==> src/rtl/i2c_start_gen.sv <==
// Open-drain I2C START / repeated-START generator for the master bit engine.
// Releases both lines, waits out stretching or a busy bus, then drops SDA and SCL in turn.
module i2c_start_gen #(
  parameter int CLK_FREQ = 25_000_000,
  parameter int I2C_FREQ = 100_000
) (
  input  logic i_clk,
  input  logic i_rst,
  input  logic i_req,
  input  logic i_enable,
  output logic o_done,
  output logic o_ready,
  input  logic i_sda,
  input  logic i_scl,
  output logic o_sda_drive,
  output logic o_scl_drive
);

  localparam int TQ_DIV = CLK_FREQ / (4 * I2C_FREQ);
  localparam int TQ     = (TQ_DIV < 1) ? 1 : TQ_DIV;
  localparam int CW     = $clog2(TQ + 1);
  localparam logic [CW-1:0] TQ_LOAD = CW'(TQ - 1);

  localparam logic [2:0] S_IDLE    = 3'd0;
  localparam logic [2:0] S_REL_SDA = 3'd1;
  localparam logic [2:0] S_REL_SCL = 3'd2;
  localparam logic [2:0] S_SDA_LOW = 3'd3;
  localparam logic [2:0] S_SCL_LOW = 3'd4;
  localparam logic [2:0] S_DONE    = 3'd5;

  logic [2:0]    r_state;
  logic [CW-1:0] r_cnt;
  logic          r_done;
  logic          r_ready;
  logic          r_sda;
  logic          r_scl;

  logic w_tc;
  logic w_bus_high;

  assign w_tc       = (r_cnt == '0);
  assign w_bus_high = i_sda & i_scl;

  always_ff @(posedge i_clk) begin
    if (i_rst) begin
      r_state <= S_IDLE;
      r_cnt   <= '0;
      r_done  <= 1'b0;
      r_ready <= 1'b1;
      r_sda   <= 1'b1;
      r_scl   <= 1'b1;
    end else begin
      case (r_state)
        S_IDLE: begin
          if (i_req && i_enable) begin
            r_state <= S_REL_SDA;
            r_cnt   <= TQ_LOAD;
            r_ready <= 1'b0;
            r_sda   <= 1'b1;
          end
        end
        S_DONE: begin
          if (!i_req) begin
            r_state <= S_IDLE;
            r_done  <= 1'b0;
            r_ready <= 1'b1;
          end
        end
        default: begin
          if (!i_enable) begin
            r_state <= S_IDLE;
            r_cnt   <= '0;
            r_done  <= 1'b0;
            r_ready <= 1'b1;
            r_sda   <= 1'b1;
            r_scl   <= 1'b1;
          end else begin
            case (r_state)
              // SCL is left as-is here so a held-low clock cannot turn SDA's release into a STOP
              S_REL_SDA: begin
                if (w_tc) begin
                  r_state <= S_REL_SCL;
                  r_cnt   <= TQ_LOAD;
                  r_scl   <= 1'b1;
                  r_sda   <= 1'b1;
                end else begin
                  r_cnt <= r_cnt - CW'(1);
                end
              end
              S_REL_SCL: begin
                if (!w_bus_high) begin
                  r_cnt <= TQ_LOAD;
                end else if (w_tc) begin
                  r_state <= S_SDA_LOW;
                  r_cnt   <= TQ_LOAD;
                  r_sda   <= 1'b0;
                end else begin
                  r_cnt <= r_cnt - CW'(1);
                end
              end
              S_SDA_LOW: begin
                if (w_tc) begin
                  r_state <= S_SCL_LOW;
                  r_cnt   <= TQ_LOAD;
                  r_scl   <= 1'b0;
                end else begin
                  r_cnt <= r_cnt - CW'(1);
                end
              end
              S_SCL_LOW: begin
                if (w_tc) begin
                  r_state <= S_DONE;
                  r_done  <= 1'b1;
                end else begin
                  r_cnt <= r_cnt - CW'(1);
                end
              end
              default: begin
                r_state <= S_IDLE;
                r_ready <= 1'b1;
                r_done  <= 1'b0;
                r_sda   <= 1'b1;
                r_scl   <= 1'b1;
              end
            endcase
          end
        end
      endcase
    end
  end

  assign o_done      = r_done;
  assign o_ready     = r_ready;
  assign o_sda_drive = r_sda;
  assign o_scl_drive = r_scl;

endmodule

==> config.mk <==
export PLATFORM = ihp-sg13g2
export DESIGN_NAME = i2c_start_gen
export DESIGN_NICKNAME = d
export VERILOG_FILES = /design/src/rtl/i2c_start_gen.sv
export SDC_FILE = /design/constraint.sdc
export NUM_CORES = 1
export LEC_CHECK = 0
export ABC_AREA = 1
export BUFFER_PORTS_ARGS = -buffer_cell sg13g2_buf_1
export CAP_MARGIN = 10
export CORE_MARGIN = 17
export CORE_UTILIZATION = 42
export DETAILED_ROUTE_END_ITERATION = 10
export PLACE_DENSITY = 0.64
export SYNTH_ARGS = -nofsm -noshare
export SYNTH_HDL_FRONTEND = slang
export SYNTH_SLANG_ARGS = --single-unit
==> constraint.sdc <==
create_clock -name i_clk -period 1.7 [get_ports i_clk]
set_input_delay 0.085 -clock i_clk [delete_from_list [all_inputs] [get_ports i_clk]]
set_output_delay 0.085 -clock i_clk [all_outputs]
set_load 0.1 [all_outputs]
==> results.toml, run 1 <==
[outcome]
status = "finished, final reports clean"

[sta]
fin_tns_setup_ps = 0
final-max-slew-violation-count = 0
min_period_over_period_pct = 71.1
final.min_clock_period_ps = 1210
fmax_ghz = 0.828
hold_viol = 0
fin_worst_skew_ps = 6.20
relSlewSlack_pct = 83.3
rsz0062_at_grt = "no"
finalSetupViolCount = 0
drv_fanout = 0
worst_pin_slew_ps = 419

[routing]
antenna_left = 0
dr.pass1.iters = 4
totalWireLength_mm = 2.80
drt_iter0_markers = 55
route.detailed.drc = 0
wire_per_inst_um = 16.6
avgViaCountPerCell = 5.31
vias = 892

[final_layout]
layout_commonest_cell = "nand2_1"
fill_cells = 237
area.sequential_sq_um = 637
area_growth_pct = 10.7
fin_nets = 175
drive_above_1_share_pct = 10.1
antennaDiodeCount = 0
final_area_sq_mm = 0.00190
multi_input_area_sq_um = 965
layout_common_cells = "nand2_1 (43), inv_1 (17), nor2_1 (14)"

[power_and_ir_drop]
pwr-share-clk_pct = 7.1
p_leak_nw = 127
pwr-share-comb_pct = 50.7
peakVddDrop_mv = 6.40
p_sw_w = 0.000587
finalPower_w = 0.00144
p_sw_share_pct = 40.7
p_int_w = 0.000853
power_density_mw_per_mm2 = 760
pwr-share-seq_pct = 42.2

[critical_path]
required_ps = 1760
crit_fanout = 7
critPathKind = "flip-flop to flip-flop"
crit_path_start_kind = "flip-flop"
arrival_ps = 1270
cp-end-kind = "flip-flop"

[cts]
ctsHtreeMaxLevel = 1
cts_resized = 0
cts-root-buf = "buf_2"
postCtsSetupBuffers = 0
cts_hold_buf = 0
cts_buffers = 3
cts_tree = "done"
cts.path.max_buffers = 2
clock_sinks = 13
clk-insertion-delay-late_ps = 180
clkTransAtPathRegs_ps = 80

[synthesis]
synth_cells = 143
ys_seq_area_share_pct = 37.2
synth.avg_cell_area_sq_um = 12.0
yosys_warnings = 1
synth.distinct_cells = 22
synth_area_sq_mm = 0.00171
synth-seq-cells = 13

[global_route]
antenna_found_initial = 0
grt_max_degree = 9
grt_pass1_wl_mm = 4.77
gr-total-overflow = 0
first_global_vias = 861
track_usage_pct = 4.55

[floorplanning]
fp-row-count = 16
die_h_um = 97.9
dieArea_sq_mm = 0.00958
floorplan.initialDensity_pct = 44.7
num_tap_cells = 0
die_w_um = 97.9
core-area_sq_mm = 0.00383
ios = 10

[placement]
place_congestion = 0.436
place_area_sq_mm = 0.00186
io_buffers = 9
dp.final_hpwl_mm = 2.26

[job]
maxCapViolCount = 0

[worst_hold_path]
hold_path_class = "input pin to flip-flop"
[metrics by stage]
step | hold WS [ps] | std cells | util [%] | worst slack [ps]
after global placement | 274 | 164 | 48.6 | 535
final | 108 | 168 | 49.5 | 492
after global routing | 115 | 168 | 49.5 | 336
after CTS | 102 | 168 | 49.5 | 476
after detailed placement | 280 | 164 | 48.6 | 518
after floorplan | 200 | 155 | - | 695
[kinds of logic after synthesis]
group           count (synthesis)  share of synthesized area [%]
xor+xnor                        2                           1.69
simple gates                   94                           46.1
other cells                     1                          0.424
compound gates                 15                           8.58
buf+inv                        18                           6.04
flops                          13                           37.2
[cells in the mapped netlist (all sizes together)]
cell type	count	area share, %
inv	17	5.5
buf	1	0.53
o21ai	2	1.1
a221oi	1	0.85
nand3	9	4.8
nor2b	14	8.1
nand3b	1	0.74
and3	1	0.74
nor3	3	2.0
xnor2	2	1.7
dfrbpq	13	37
nand2b	1	0.53
a21oi	12	6.7
nor2	16	7.2
nand2	49	22
tiehi	1	0.42
[path summary, 6_finish.rpt]
| kind | slack, ps | end | from | depth (start not counted) |
|---|---|---|---|---|
| hold reg to reg | 300 | o_done | o_done | 2 |
| setup / recovery | 490 | r_cnt[5] | r_cnt[0] | 8 |
| hold / removal | 110 | o_ready | i_rst | 3 |
| setup reg to reg | 490 | r_cnt[5] | r_cnt[0] | 8 |
[state kept, by name, summed over array words and instances (netlist names)]
signal and cells:
r_cnt 6, r_state 3, o_done 1, o_ready 1, o_scl_drive 1, o_sda_drive 1
[worst max-delay path, stage by stage, from the launching register on]
cell and delay [ps]:
dfrbpq_1 230, nor2_2 70, nand3_1 210, nor2_2 120, nand2_2 110, nand2_2 60, a21oi_2 120, nand2_1 70
nor2b_2 100
[power by group through the flow]
| stage | Sequential (W) | Combinational (W) | Clock, W |
|---|---|---|---|
| after CTS | 0.000609 | 0.000730 | 0.000109 |
| final | 0.000608 | 0.000730 | 0.000102 |
| after global placement | 0.000615 | 0.000724 | 0 |
| after detailed placement | 0.000619 | 0.000726 | 0 |
| after floorplan | 0.000695 | 0.000517 | 0 |
| after global routing | 0.000621 | 0.000823 | 0.000125 |
[cell type report]
cell class	count	share of cell area, %
multi-input combinational	111	50.9
sequential	13	33.6
inverter	17	4.98
tie	13	4.98
timing repair buffer	10	3.83
clock buffer	3	1.44
clock inverter	1	0.287
[routing by layer]
layer | wire, um | global-route usage (%) | share of wire (%) | vias up
Metal1 | - | - | - | 495
Metal2 | 1410 | 11.6 | 50 | 378
Metal3 | 1260 | 7.11 | 45 | 19
Metal4 | 131 | 0 | 4.7 | 0
Metal5 | 0 | 0 | 0 | -
Power figures use the tool's default switching activity.
==> inputs of run 2 (changes only) <==
--- a/config.mk
+++ b/config.mk
@@ -11,7 +11,7 @@
 export CORE_MARGIN = 17
 export CORE_UTILIZATION = 42
 export DETAILED_ROUTE_END_ITERATION = 10
-export PLACE_DENSITY = 0.64
+export PLACE_DENSITY = 0.67
 export SYNTH_ARGS = -nofsm -noshare
 export SYNTH_HDL_FRONTEND = slang
 export SYNTH_SLANG_ARGS = --single-unit
==> constraint.sdc (replaced) <==
create_clock -name i_clk -period 1 [get_ports i_clk]
set_input_delay 0.05 -clock i_clk [delete_from_list [all_inputs] [get_ports i_clk]]
set_output_delay 0.05 -clock i_clk [all_outputs]
set_load 0.1 [all_outputs]
==> results.toml, run 2 (synthesized netlist as in run 1, its figures left out) <==
[routing]
dr.pass1.iters = 4
vias = 1075
avgViaCountPerCell = 5.17
totalWireLength_mm = 3.50
route.detailed.drc = 0
wire_per_inst_um = 16.8
drt_iter0_markers = 111
antenna_left = 0

[floorplanning]
core-area_sq_mm = 0.00383
die_h_um = 97.9
fp-row-count = 16
die_w_um = 97.9
num_tap_cells = 0
ios = 10
dieArea_sq_mm = 0.00958
floorplan.initialDensity_pct = 44.7

[critical_path]
rr_worst_depth = 9
r2r_start = "r_state[2]"
arrival_ps = 1130
required_ps = 1060
crit_path_start_kind = "flip-flop"
crit_fanout = 6
rr_endpoint = "o_sda_drive"
reg2reg_slack_ps = -70
critPathKind = "flip-flop to flip-flop"
cp-end-kind = "flip-flop"

[global_route]
grt_max_degree = 8
antenna_found_initial = 0
top_usage_layer = "Metal2"
grt_pass1_wl_mm = 5.67
metal2_usage_pct = 14.6
grt_util_metal3_pct = 7.70
gr-total-overflow = 0
first_global_vias = 1025
grt_use_metal4_pct = 0
track_usage_pct = 5.35

[final_layout]
area.sequential_sq_um = 646
fin_nets = 215
largest_reg_flops = 6
final_area_sq_mm = 0.00229
antennaDiodeCount = 0
fill_cells = 229
utilization_pct = 59.7
top_register = "r_cnt"
layout_common_cells = "buf_1 (41), nand2_1 (37), inv_1 (15)"
largestRegisters = "r_cnt (6), r_state (3)"
drive_above_1_share_pct = 23.1
layout_commonest_cell = "buf_1"
multi_input_area_sq_mm = 0.00102
area_growth_pct = 33.5

[sta]
drv_fanout = 0
timing.final.ws_setup_ps = -72.8
fin_worst_skew_ps = 10.1
finalSetupViolCount = 13
min_period_over_period_pct = 107
hold_viol = 0
fin_tns_setup_ps = -641
whs_ps = 94.5
fmax_ghz = 0.932
final.min_clock_period_ps = 1070
relSlewSlack_pct = 91.3
final-max-slew-violation-count = 0
rsz0062_at_grt = "yes"
worst_pin_slew_ps = 217

[worst_hold_path]
hold_path_class = "input pin to flip-flop"
worstHoldStart = "i_rst"
hold-path-endpoint = "o_done"
hold-path-cell-count = 3

[placement]
dp.final_hpwl_mm = 2.55
place_area_sq_mm = 0.00208
place_congestion = 0.452
io_buffers = 9

[outcome]
failed_checks = "setup timing"
status = "finished with violations"

[cts]
cts_tree = "done"
cts_buffers = 3
cts-root-buf = "buf_2"
clk-insertion-delay-late_ps = 180
clkTransAtPathRegs_ps = 90
cts.path.max_buffers = 2
clock_sinks = 13
cts_hold_buf = 0
ctsHtreeMaxLevel = 1

[power_and_ir_drop]
p_sw_share_pct = 40.6
p_leak_nw = 105
pwr-share-clk_pct = 6.3
power_density_mw_per_mm2 = 1240
finalPower_w = 0.00284
p_int_w = 0.00168
pwr-share-comb_pct = 57.3
p_sw_w = 0.00115
peakVddDrop_mv = 21.2
pwr-share-seq_pct = 36.4

[job]
maxCapViolCount = 0
==> run 2: cell types whose count changed in the layout (fill, tap and decap cells not counted), sizes merged <==
cell | before | now
buf | 13 | 53
==> run 2: layer usage <==
metal   up-vias  routed length (um)
Metal5        -                   0
Metal4        0                 179
Metal3       33                1350
Metal2      466                1970
Metal1      576                   -
==> run 2: final cells by class <==
cell class	count	area share [%]
Clock buffer	3	1.19
Inverter	17	4.44
Sequential cell	13	28.3
Multi-Input combinational cell	111	44.7
Tie cell	13	4.13
Clock inverter	1	0.238
Timing Repair Buffer	50	17.1
==> run 2: worst max path at each step <==
stage                     from          end  slack, ps  depth (start not counted)
CTS                   r_cnt[0]     r_cnt[1]        -80                          9
finish              r_state[2]  o_sda_drive        -70                          9
detailed placement  r_state[1]     r_cnt[3]        -90                          7
floorplan             r_cnt[0]     r_cnt[5]        0.3                          8
global placement    r_state[1]     r_cnt[5]        -80                          7
global route        r_state[2]       o_done       -150                          9
==> run 2: metrics by stage <==
step	setup WS, ps	cells
final	-72.8	208
after global placement	-76.4	193
after global routing	-149	208
after floorplan	0.271	155
after CTS	-81.3	200
after detailed placement	-87.3	193
==> run 2: worst max-delay path: stages, from the launching register on <==
cell	delay, ps
dfrbpq_2	220
inv_4	30
buf_1	70
nand3_1	110
nor2_1	130
nor2b_2	140
nor2b_2	60
buf_1	70
nand3_1	40
nand3_1	70
==> run 2: timing repair <==
item,4_1_cts,5_1_grt
pin swaps,3,5
resized for setup,8,16
setup buffers,3,8
hold endpoints to repair,0,0
endpoints found under the setup margin,13,13
==> run 2: power by group through the flow <==
stage	logic, W	clock network [W]	registers [W]
detailed placement	0.00142	0	0.00103
floorplan	0.000881	0	0.00119
finish	0.00163	0.000179	0.00103
global placement	0.00141	0	0.00103
CTS	0.00150	0.000190	0.00101
global route	0.00180	0.000211	0.00105
==> inputs of run 3 (changes only) <==
--- a/config.mk
+++ b/config.mk
@@ -6,10 +6,12 @@
 export NUM_CORES = 1
 export LEC_CHECK = 0
 export ABC_AREA = 1
+export ABC_CLOCK_PERIOD_IN_PS = 1000
 export BUFFER_PORTS_ARGS = -buffer_cell sg13g2_buf_1
 export CAP_MARGIN = 10
 export CORE_MARGIN = 17
 export CORE_UTILIZATION = 42
+export CTS_BUF_LIST = sg13g2_buf_16
 export DETAILED_ROUTE_END_ITERATION = 10
 export PLACE_DENSITY = 0.67
 export SYNTH_ARGS = -nofsm -noshare
==> results.toml, run 3 (synthesized netlist as in run 1, its figures left out) <==
[worst_hold_path]
worstHoldStart = "i_rst"
hold_path_class = "input pin to flip-flop"

[routing]
route.detailed.drc = 0
metal4_length_um = 213
drt_iter0_markers = 46
avgViaCountPerCell = 5.21
wl_metal3_mm = 1.44
totalWireLength_mm = 3.65
wire_per_inst_um = 17.4
antenna_left = 0
drt-metal2-wl_mm = 1.99
vias = 1094
dr.pass1.iters = 4

[critical_path]
critPathTopFamily = "simple AND/OR/NAND/NOR gates"
critPathKind = "flip-flop to flip-flop"
required_ps = 1000
cpPeakStageDelay_ps = 200
cp-end-kind = "flip-flop"
cpMostUsedCell = "nand3_1"
crit_path_start_kind = "flip-flop"
slowest_stage = "dfrbpq_2"
worstSetupStartpoint = "r_state[2]"
worst-path-buf-inv = 2
r2r_start = "r_state[2]"
crit_fanout = 6
arrival_ps = 1080
path_cells = "inv_4, nand3_1, nor2_2, nand2_2, nor2b_2, buf_1, nand3_1, nand3_1"

[sta]
final.min_clock_period_ps = 1080
timing.final.ws_setup_ps = -81.7
fin_worst_skew_ps = 0.988
relSlewSlack_pct = 91.4
fmax_ghz = 0.924
worst_pin_slew_ps = 215
finalSetupViolCount = 13
hold_viol = 0
drv_fanout = 0
final-max-slew-violation-count = 0
rsz0062_at_grt = "yes"
min_period_over_period_pct = 108

[global_route]
antenna_found_initial = 0
grt_max_degree = 8
first_global_vias = 1046
gr-total-overflow = 0
grt_pass1_wl_mm = 5.82
track_usage_pct = 5.53

[power_and_ir_drop]
p_int_w = 0.00209
peakVddDrop_mv = 17.8
p_sw_share_pct = 36.8
p_leak_nw = 101
pwr-share-seq_pct = 31.5
p_sw_w = 0.00122
pwr-share-clk_pct = 18.1
pwr-share-comb_pct = 50.4
power_density_mw_per_mm2 = 1360

[job]
maxCapViolCount = 0

[cts]
cts-root-buf = "buf_16"
clk-insertion-delay-late_ps = 120
cts_buffers = 3
cts.path.max_buffers = 2
cts_tree = "done"
ctsHtreeMaxLevel = 1
clkTransAtPathRegs_ps = 20
clock_sinks = 13
cts_hold_buf = 0

[placement]
place_area_sq_mm = 0.00208
io_buffers = 9
place_congestion = 0.452
dp.final_hpwl_mm = 2.55
placedCellCount = 193

[final_layout]
drive_above_1_share_pct = 24.3
top_register = "r_cnt"
largest_reg_flops = 6
area_growth_pct = 42.4
layout_commonest_cell = "buf_1"
final_area_sq_mm = 0.00244
multi_input_area_sq_mm = 0.00105
largestRegisters = "r_cnt (6), r_state (3)"
area.sequential_sq_um = 644
layout_common_cells = "buf_1 (45), nand2_1 (37), inv_1 (15)"
fill_cells = 211
fin_nets = 217
antennaDiodeCount = 0
stdcell_count = 210
utilization_pct = 63.6

[floorplanning]
fp-row-count = 16
die_w_um = 97.9
dieArea_sq_mm = 0.00958
die_h_um = 97.9
num_tap_cells = 0
ios = 10
floorplan.initialDensity_pct = 44.7
core-area_sq_mm = 0.00383

[outcome]
status = "finished with violations"
failed_checks = "setup timing"
run 3: changes by cell type in the layout (fill, tap and decap cells not counted):
cell | previous run | this run
buf_2 | 10 | 5
nor3_1 | 2 | 1
nor2_2 | 7 | 10
buf_1 | 41 | 45
buf_8 | 0 | 1
nor2b_2 | 6 | 8
nor2_1 | 9 | 6
nor2b_1 | 8 | 6
buf_16 | 0 | 3
buf_4 | 2 | 1
nor3_2 | 1 | 2
dfrbpq_1 | 8 | 9
dfrbpq_2 | 5 | 4
run 3: what timing repair did:
item / 4_1_cts / 5_1_grt
endpoints found under the hold margin: 0 / 0
setup buffers: 5 / 8
endpoints found under the setup margin: 13 / 13
gates resized for setup: 11 / 18
pin swaps: 6 / 8
run 3: worst min-delay path, stage by stage:
cell and delay (ps):
buf_1 70, a21oi_2 50, o21ai_1 50
run 3: path summary, 6_finish.rpt:
| kind | endpoint | cells after the start | slack (ps) |
|---|---|---|---|
| setup reg to reg | o_sda_drive | 8 | -80 |
| hold / removal | o_ready | 3 | 140 |
| setup / recovery | o_sda_drive | 8 | -80 |
| hold reg to reg | o_done | 2 | 290 |
run 3: through the flow:
stage | hold WS (ps) | total power (W) | worst slack (ps) | TNS, ps
floorplan | 165 | 0.00207 | 0.271 | 0
global placement | 250 | 0.00244 | -76.4 | -543
detailed placement | 272 | 0.00246 | -87.3 | -592
CTS | 144 | 0.00314 | -56.7 | -463
global route | 158 | 0.00353 | -193 | -1950
finish | 142 | 0.00331 | -81.7 | -591
run 3: cell type report:
cell class	count	share of cell area (%)
multi-input combinational	111	42.9
sequential	13	26.4
timing repair buffer	52	16.8
clock buffer	3	5.58
inverter	17	4.17
tie	13	3.87
clock inverter	1	0.223
run 3: metal layers:
metal,up-vias,track usage (%),part of all wire (%)
Metal3,41,7.97,40
Metal5,-,0,0
Metal4,0,0.470,5.8
Metal1,580,-,-
Metal2,473,14.6,55
run 3: power by group through the flow:
stage          logic, W  registers (W)  clock network [W]
4_1_cts         0.00150        0.00103           0.000612
2_1_floorplan  0.000881        0.00119                  0
5_1_grt         0.00184        0.00106           0.000635
3_5_place_dp    0.00142        0.00103                  0
6_report        0.00167        0.00104           0.000599
3_3_place_gp    0.00141        0.00103                  0
